==> config.mk <==
export PLATFORM = ihp-sg13g2
export DESIGN_NAME = norm_prep_stage
export DESIGN_NICKNAME = d
export VERILOG_FILES = /design/src/rtl/norm_prep_stage.sv
export SDC_FILE = /design/constraint.sdc
export NUM_CORES = 1
export LEC_CHECK = 0
export ABC_CLOCK_PERIOD_IN_PS = 2400
export BUFFER_PORTS_ARGS = -buffer_cell sg13g2_buf_2
export CORE_MARGIN = 20
export CORE_UTILIZATION = 50
export CTS_BUF_LIST = sg13g2_buf_16
export DETAILED_ROUTE_END_ITERATION = 6
export PLACE_DENSITY_LB_ADDON = 0.08
export SETUP_SLACK_MARGIN = 0.2
export SLEW_MARGIN = 25
export SYNTH_ARGS = -nofsm -noshare
export SYNTH_HDL_FRONTEND = slang
export SYNTH_SLANG_ARGS = --single-unit
==> constraint.sdc <==
create_clock -name clk -period 2.4 [get_ports clk]
set_input_delay 0.48 -clock clk [delete_from_list [all_inputs] [get_ports clk]]
set_output_delay 0.48 -clock clk [all_outputs]
set_load 0.005 [all_outputs]
==> src/rtl/norm_prep_stage.sv <==
// ----------------------------------------------------------------------------
// norm_prep_stage
//
// Normalisation prep stage placed after the adder. It turns a two's-complement
// sum into sign plus magnitude and folds the LZA shift amount, the LZA revise
// bit and the adder carry-out into the exponent. The stage works either on the
// full DW-bit word or on LANES independent packed lanes.
//
// Modes (in_mode):
//   0 full  : magnitude of the whole word. Exponent adjustment depends on
//             cry[0]/shv[0].
//   1 split : per-lane magnitude and per-lane exponent field. Nothing crosses
//             a lane boundary (no borrow, no carry).
//   2 full  : magnitude of the whole word. Unconditional exp+KN-shamt-rev[0].
//   3..7    : illegal. Magnitude and exponent read 0 and out_illegal is 1.
//             The transfer still completes normally.
//
// Exponent arithmetic wraps modulo 2^(field width). out_shamt, out_shv,
// out_rev and out_tag are registered copies of the inputs.
//
// Handshake: a transfer happens on a rising clk edge when valid and ready are
// both high. The upstream side (in_valid/in_ready) and the downstream side
// (out_valid/out_ready) follow the same rule. Once out_valid is high, the
// output payload holds its value until the cycle in which out_ready is high.
//
// Configuration macro NORM_PREP_SKID_EN:
//   undefined : single output register. in_ready = out_ready | !out_valid
//               (combinational). Accept and emit can happen in the same cycle.
//   defined   : 2-entry skid buffer. in_ready is registered and is high while
//               the buffer is not full. Outputs come from the buffer head.
//
// Ports:
//   clk, rstn               clock, asynchronous active-low reset
//   in_valid / in_ready     upstream handshake
//   in_mode [2:0]           operating mode
//   in_data [DW-1:0]        sum (full) or packed LW-bit lane sums (split)
//   in_exp [EW-1:0]         packed exponent(s)
//   in_shamt [SHW-1:0]      packed LZA shift amount(s)
//   in_shv/in_rev/in_cry    per-lane shift-valid, LZA revise, carry-out
//   in_tag [TW-1:0]         sideband, passed through unchanged
//   out_valid / out_ready   downstream handshake
//   out_mag, out_sign, out_exp, out_shamt, out_shv, out_rev, out_tag,
//   out_illegal             registered results
// ----------------------------------------------------------------------------
module norm_prep_stage #(
    parameter int DW    = 74,
    parameter int LANES = 2,
    parameter int EW    = 12,
    parameter int SHW   = 10,
    parameter int TW    = 16,
    parameter int KC    = 3,
    parameter int KN    = 27,
    parameter int KCL   = 3,
    parameter int KNL   = 14
) (
    input  logic             clk,
    input  logic             rstn,
    input  logic             in_valid,
    output logic             in_ready,
    input  logic [2:0]       in_mode,
    input  logic [DW-1:0]    in_data,
    input  logic [EW-1:0]    in_exp,
    input  logic [SHW-1:0]   in_shamt,
    input  logic [LANES-1:0] in_shv,
    input  logic [LANES-1:0] in_rev,
    input  logic [LANES-1:0] in_cry,
    input  logic [TW-1:0]    in_tag,
    output logic             out_valid,
    input  logic             out_ready,
    output logic [DW-1:0]    out_mag,
    output logic [LANES-1:0] out_sign,
    output logic [EW-1:0]    out_exp,
    output logic [SHW-1:0]   out_shamt,
    output logic [LANES-1:0] out_shv,
    output logic [LANES-1:0] out_rev,
    output logic [TW-1:0]    out_tag,
    output logic             out_illegal
);

    // DW, EW and SHW are expected to be multiples of LANES.
    localparam int LW  = DW / LANES;
    localparam int LEW = EW / LANES;
    localparam int LSW = SHW / LANES;

    localparam logic [2:0] MODE_FULL   = 3'd0;
    localparam logic [2:0] MODE_SPLIT  = 3'd1;
    localparam logic [2:0] MODE_UNCOND = 3'd2;

    typedef struct packed {
        logic             illegal;
        logic [TW-1:0]    tag;
        logic [LANES-1:0] rev;
        logic [LANES-1:0] shv;
        logic [SHW-1:0]   shamt;
        logic [EW-1:0]    exp;
        logic [LANES-1:0] sign;
        logic [DW-1:0]    mag;
    } res_t;

    // ------------------------------------------------------------------
    // Full-word datapath
    // ------------------------------------------------------------------
    logic          full_sign;
    logic [DW-1:0] full_mag;
    logic [EW-1:0] shamt_ext;
    logic [EW-1:0] sh_term;
    logic [EW-1:0] rev_ext;
    logic [EW-1:0] exp_cry;
    logic [EW-1:0] exp_ncry;
    logic [EW-1:0] exp_uncond;
    logic [EW-1:0] exp_full;

    always_comb begin
        full_sign = in_data[DW-1];
        // Negating the most negative value wraps back to itself. As an
        // unsigned magnitude that pattern is the correct 2^(DW-1).
        full_mag  = full_sign ? (~in_data + DW'(1)) : in_data;

        shamt_ext = EW'(in_shamt);
        sh_term   = in_shv[0] ? shamt_ext : '0;
        rev_ext   = EW'(in_rev[0]);

        exp_cry    = in_exp + EW'(KC) - sh_term - rev_ext;
        exp_ncry   = in_exp - shamt_ext - rev_ext + EW'(KN);
        exp_uncond = in_exp + EW'(KN) - shamt_ext - rev_ext;

        if (in_cry[0]) begin
            exp_full = exp_cry;
        end else if (in_shv[0]) begin
            exp_full = exp_ncry;
        end else begin
            exp_full = in_exp;
        end
    end

    // ------------------------------------------------------------------
    // Split-lane datapath. Each lane uses its own slice only, so no borrow
    // or carry can cross a lane boundary.
    // ------------------------------------------------------------------
    logic [DW-1:0]    lane_mag;
    logic [LANES-1:0] lane_sign;
    logic [EW-1:0]    lane_exp;

    always_comb begin
        lane_mag  = '0;
        lane_sign = '0;
        lane_exp  = '0;
        for (int i = 0; i < LANES; i++) begin
            lane_sign[i] = in_data[i*LW + LW - 1];
            lane_mag[i*LW +: LW] = lane_sign[i] ? (~in_data[i*LW +: LW] + LW'(1))
                                                : in_data[i*LW +: LW];
            lane_exp[i*LEW +: LEW] = in_exp[i*LEW +: LEW]
                                   + (in_cry[i] ? LEW'(KCL) : LEW'(KNL))
                                   - (in_shv[i] ? LEW'(in_shamt[i*LSW +: LSW]) : LEW'(0))
                                   - LEW'(in_rev[i]);
        end
    end

    // ------------------------------------------------------------------
    // Result selection
    // ------------------------------------------------------------------
    res_t res_d;

    always_comb begin
        res_d         = '0;
        res_d.tag     = in_tag;
        res_d.rev     = in_rev;
        res_d.shv     = in_shv;
        res_d.shamt   = in_shamt;
        res_d.illegal = 1'b0;
        case (in_mode)
            MODE_FULL: begin
                res_d.mag     = full_mag;
                res_d.sign[0] = full_sign;
                res_d.exp     = exp_full;
            end
            MODE_SPLIT: begin
                res_d.mag  = lane_mag;
                res_d.sign = lane_sign;
                res_d.exp  = lane_exp;
            end
            MODE_UNCOND: begin
                res_d.mag     = full_mag;
                res_d.sign[0] = full_sign;
                res_d.exp     = exp_uncond;
            end
            default: begin
                // Illegal mode. Sideband copies still travel so the
                // consumer can tell which request went wrong.
                res_d.illegal = 1'b1;
            end
        endcase
    end

    // ------------------------------------------------------------------
    // Output storage
    // ------------------------------------------------------------------
    res_t out_r;

`ifdef NORM_PREP_SKID_EN
    // Two-entry FIFO. in_ready is registered, so it has to predict the
    // occupancy after this edge: it is high whenever the next count is
    // below 2.
    res_t       buf0_q;
    res_t       buf1_q;
    logic       wr_ptr_q;
    logic       rd_ptr_q;
    logic [1:0] cnt_q;
    logic [1:0] cnt_d;
    logic       in_ready_q;
    logic       push;
    logic       pop;

    assign push  = in_valid & in_ready_q;
    assign pop   = (cnt_q != 2'd0) & out_ready;
    assign cnt_d = cnt_q + {1'b0, push} - {1'b0, pop};

    always_ff @(posedge clk or negedge rstn) begin
        if (!rstn) begin
            buf0_q     <= '0;
            buf1_q     <= '0;
            wr_ptr_q   <= 1'b0;
            rd_ptr_q   <= 1'b0;
            cnt_q      <= 2'd0;
            in_ready_q <= 1'b1;
        end else begin
            if (push) begin
                if (wr_ptr_q) begin
                    buf1_q <= res_d;
                end else begin
                    buf0_q <= res_d;
                end
                wr_ptr_q <= ~wr_ptr_q;
            end
            if (pop) begin
                rd_ptr_q <= ~rd_ptr_q;
            end
            cnt_q      <= cnt_d;
            in_ready_q <= (cnt_d != 2'd2);
        end
    end

    assign out_r     = rd_ptr_q ? buf1_q : buf0_q;
    assign out_valid = (cnt_q != 2'd0);
    assign in_ready  = in_ready_q;
`else
    // Single stage. The register loads whenever it is empty or being
    // drained this cycle, so a new result can replace the old one in the
    // same cycle at full throughput.
    res_t out_q;
    logic valid_q;
    logic load;

    assign in_ready = out_ready | ~valid_q;
    assign load     = in_valid & in_ready;

    always_ff @(posedge clk or negedge rstn) begin
        if (!rstn) begin
            out_q   <= '0;
            valid_q <= 1'b0;
        end else begin
            if (load) begin
                out_q   <= res_d;
                valid_q <= 1'b1;
            end else if (out_ready) begin
                valid_q <= 1'b0;
            end
        end
    end

    assign out_r     = out_q;
    assign out_valid = valid_q;
`endif

    assign out_mag     = out_r.mag;
    assign out_sign    = out_r.sign;
    assign out_exp     = out_r.exp;
    assign out_shamt   = out_r.shamt;
    assign out_shv     = out_r.shv;
    assign out_rev     = out_r.rev;
    assign out_tag     = out_r.tag;
    assign out_illegal = out_r.illegal;

endmodule

==> results by stage <==
Placement:
- The placed standard-cell area is 21520 sq um.
- In this run the tool buffered the top-level ports with 245 buffer cells.
- The placement-stage worst setup slack is -0.03831 ns.
- The congestion estimate from routability-driven global placement came to 0.5667.
- Detailed placement finished with a half-perimeter wire length of 40670 um.
- After detailed placement, the design holds a cell count of 1783.

STA:
- The setup skew after layout is 0.007489 ns.
- The hold slack is 0.2803 ns.
- The final worst-path setup slack is 0.2497 ns.
- The number of max-fanout violations in the final report is 1.
- In this run the tightest slew margin relative to its limit is 0.8590.
- The top achievable clock speed is 0.4651 GHz.
- Setup repair after global routing could not meet its margin everywhere.
- For the pin with the worst max-slew slack, the measured transition is 0.3536 ns.
- The hold violation count in the final report was 0.
- Dividing the final minimum period by the clock period gives 0.8960.
- The max-slew violation count is 0.
- Setup violations remaining at the end of the flow were counted as 0.
- The minimum clock period is 2.150 ns.

Detailed routing:
- The average routed wire per standard cell is 27.33 um.
- The count of TritonRoute iterations in the first routing pass is 6.
- The final routed wirelength across all metal layers is 50530 um.
- The routed design uses 22480 um of Metal3 wire.
- The routed layout has 11800 vias.
- The wire length on Metal4 is 2077 um.
- The final antenna-violating net count is 0.
- The average via count per standard cell is 6.380.
- The DRC violations left is 0.
- The Metal2 wire length is 25900 um.
- The number of DRC violations after detailed-routing iteration 0 is 796.

Finish:
- The register area is 5879 sq um.
- The footprint of the multi-input gates is 11530 sq um.
- The top cell types in the final layout, fill and taps aside, are 262 x buf_2, 208 x o21ai_1, 198 x buf_1.
- After routing the design area is 23950 sq um.
- The ratio of cells with drive above 1 in the final layout is 0.1877.
- After the flow finishes, the layout carries non-filler instances totaling 1849.
- In the final design database the tool counted 1968 nets.
- The commonest non-fill, non-tap cell in the layout is buf_2.
- The synthesis-to-finish area growth is 27.08%.
- The total of fill cells in the finished design is 1920.
- The repair_antennas step left the layout with diodes totalling 0.
- For this run, the share of the core covered by cells in the final layout is 0.6535.

Yosys:
- The average instance in the mapped netlist occupies 13.00 sq um.
- The combined area of all synthesized cells is 18850 sq um.
- The flip-flop and latch count after synthesis is 120.
- For this run, the number of Yosys warnings is 1.
- For this run, the register share of the synthesized area comes to 0.3120.
- The number of nets in the synthesized netlist is 1575.
- The synthesized netlist contains 40 unique library cells.
- By area the synthesized netlist is led by dfrbpq_1 31%, o21ai_1 10%, a21oi_1 6.5%, nand2_1 6.4%, xnor2_1 4.9%.
- The cell taking the most area after synthesis is dfrbpq_1.
- The cell count after synthesis came out at 1450.
- The most instantiated flip-flop cell in the synthesis netlist is dfrbpq_1.
- Of the post-synthesis cell area, the dominant cell type holds 0.3120.

Setup path:
- Along the worst path, the maximum fanout reaches 6.
- The data required time of the worst path is 2.56 ns.
- The type of the worst setup path is in -> reg.
- The type of element launching the critical path is a primary input.
- Data on the critical path arrives at its endpoint at 2.31 ns.
- The flop-to-flop setup slack is 0.95 ns.
- The type of element capturing the critical path is a flop.

Die:
- The floorplan has 50 rows.
- The die footprint is 54820 sq um.
- For this floorplan the total number of well-tap instances is 0.
- 246 I/O pins were placed.
- The area of the core region is 36650 sq um.
- The die is 234.1 um wide.
- The height of the die is 234.1 um.
- For this configuration, the core starts out at a cell density of 0.5142.

Power:
- The analysis attributes to cell leakage a power of 959.2 nW.
- The worst voltage drop across the vdd grid is 7079 uV.
- The total power divided by cell area is 351.3 nW/um^2.

Global routing:
- The number of global-route vias before repair is 11450.
- The first global-routing pass estimated 76380 um of wire.
- Entering global routing, the biggest net connects 17 pins.
- The number of antenna violations at the first check in global routing was 0.
- The total global routing overflow is 0.
- For this run, the total global-route usage over all layers was measured as 0.1178.

Run status:
- The final reports fail on max-fanout violations.
- The run finished, with violations left.

CTS:
- The maximum clock insertion buffer count is 3.
- The number of clock buffers inserted by TritonCTS is 49.
- In this run the clock root is driven by a buf_16.
- The number of clock sinks is 120.
- In this run, post-CTS hold repair placed 0 buffers.
- TritonCTS built the clock tree.
- The clock transition at the register clock pins on the worst setup and hold paths after CTS is 0.02 ns.
- The H-tree depth is 5.
- At the later pin of the worst-skew pair, clock insertion delay measures 0.29 ns.

Flow run:
- Max-cap violations in this run came to 0.

Hold path:
- The path type of the worst min-delay path is reg -> reg.
## registers in the layout (all words and copies together), names as in the netlist
| signal | cells |
|---|---|
| out_mag | 74 |
| out_tag | 16 |
| out_exp | 12 |
| out_shamt | 10 |
| out_rev | 2 |
| out_shv | 2 |
| out_sign | 2 |
| out_illegal | 1 |
| out_valid | 1 |
## final cells by class
type                       instances  area share
timing repair buffer             469      0.1667
multi-input combinational       1151      0.4813
clock inverter                     8    0.001818
sequential                       120      0.2455
clock buffer                      49     0.09280
inverter                          52     0.01189
## critical path, stage by stage
cell      delay, ns
buf_2          0.09
nand2b_1       0.09
xnor2_1        0.11
and2_2         0.13
a221oi_1       0.09
a221oi_1       0.23
buf_2          0.15
a221oi_1       0.09
or4_1          0.30
nand4_1        0.08
nand4_1        0.16
or4_1          0.25
nand4_1        0.05
## power breakdown
group          internal [mW]  switching, mW
registers               3.01         0.0847
clock network           2.96          0.991
logic                  0.613          0.752
## cells in the mapped netlist, types with 17 or more instances
cell	count
a21o_1	38
a21oi_1	134
a221oi_1	26
a22oi_1	49
and2_1	21
buf_1	85
buf_2	19
dfrbpq_1	120
inv_1	51
mux2_1	44
nand2_1	166
nand2b_1	44
nand3_1	39
nor2_1	118
nor2b_1	28
nor3_1	55
nor4_1	20
o21ai_1	208
or2_1	17
xnor2_1	64
## worst paths after layout
check,to,from,cells after the start
setup / recovery,out_exp[11]$_DFFE_PN0P_,in_shamt[4],13
hold / removal,out_rev[0]$_DFFE_PN0P_,out_rev[0]$_DFFE_PN0P_,2
setup reg to reg,out_mag[13]$_DFFE_PN0P_,out_valid$_DFFE_PN0P_,8
hold reg to reg,out_rev[0]$_DFFE_PN0P_,out_rev[0]$_DFFE_PN0P_,2
max in group asynchronous,out_mag[22]$_DFFE_PN0P_,rstn,4
min in group asynchronous,out_tag[12]$_DFFE_PN0P_,rstn,1
## logic make-up after synthesis
group / Yosys count / synth area share
buffers and inverters: 179 / 0.08020
xor gates and xnor gates: 76 / 0.05854
and+or+nand+nor: 573 / 0.2646
AOI/OAI and AO/OA: 456 / 0.2393
DFF: 120 / 0.3120
muxes: 46 / 0.04545
## stage by stage
| stage | setup TNS (ns) | power [mW] |
|---|---|---|
| 2_1_floorplan | 0 | 3.889 |
| 3_3_place_gp | 0 | 4.426 |
| 3_5_place_dp | -0.07198 | 4.449 |
| 4_1_cts | 0 | 8.415 |
| 5_1_grt | 0 | 8.691 |
| 6_report | 0 | 8.415 |
## repair_timing
| item | CTS | global route |
|---|---|---|
| setup endpoints to repair | 0 | 20 |
| resized for setup | 0 | 16 |
| setup buffers | 0 | 9 |
## metal layers
layer,up-vias,GRT usage,share of wire
Metal3,349,0.1872,0.44
Metal4,8,0.004564,0.041
Metal2,5477,0.2914,0.51
Metal5,-,0,0.0015
Metal1,5962,-,-
Note: power is estimated with default switching activity, not from simulation.
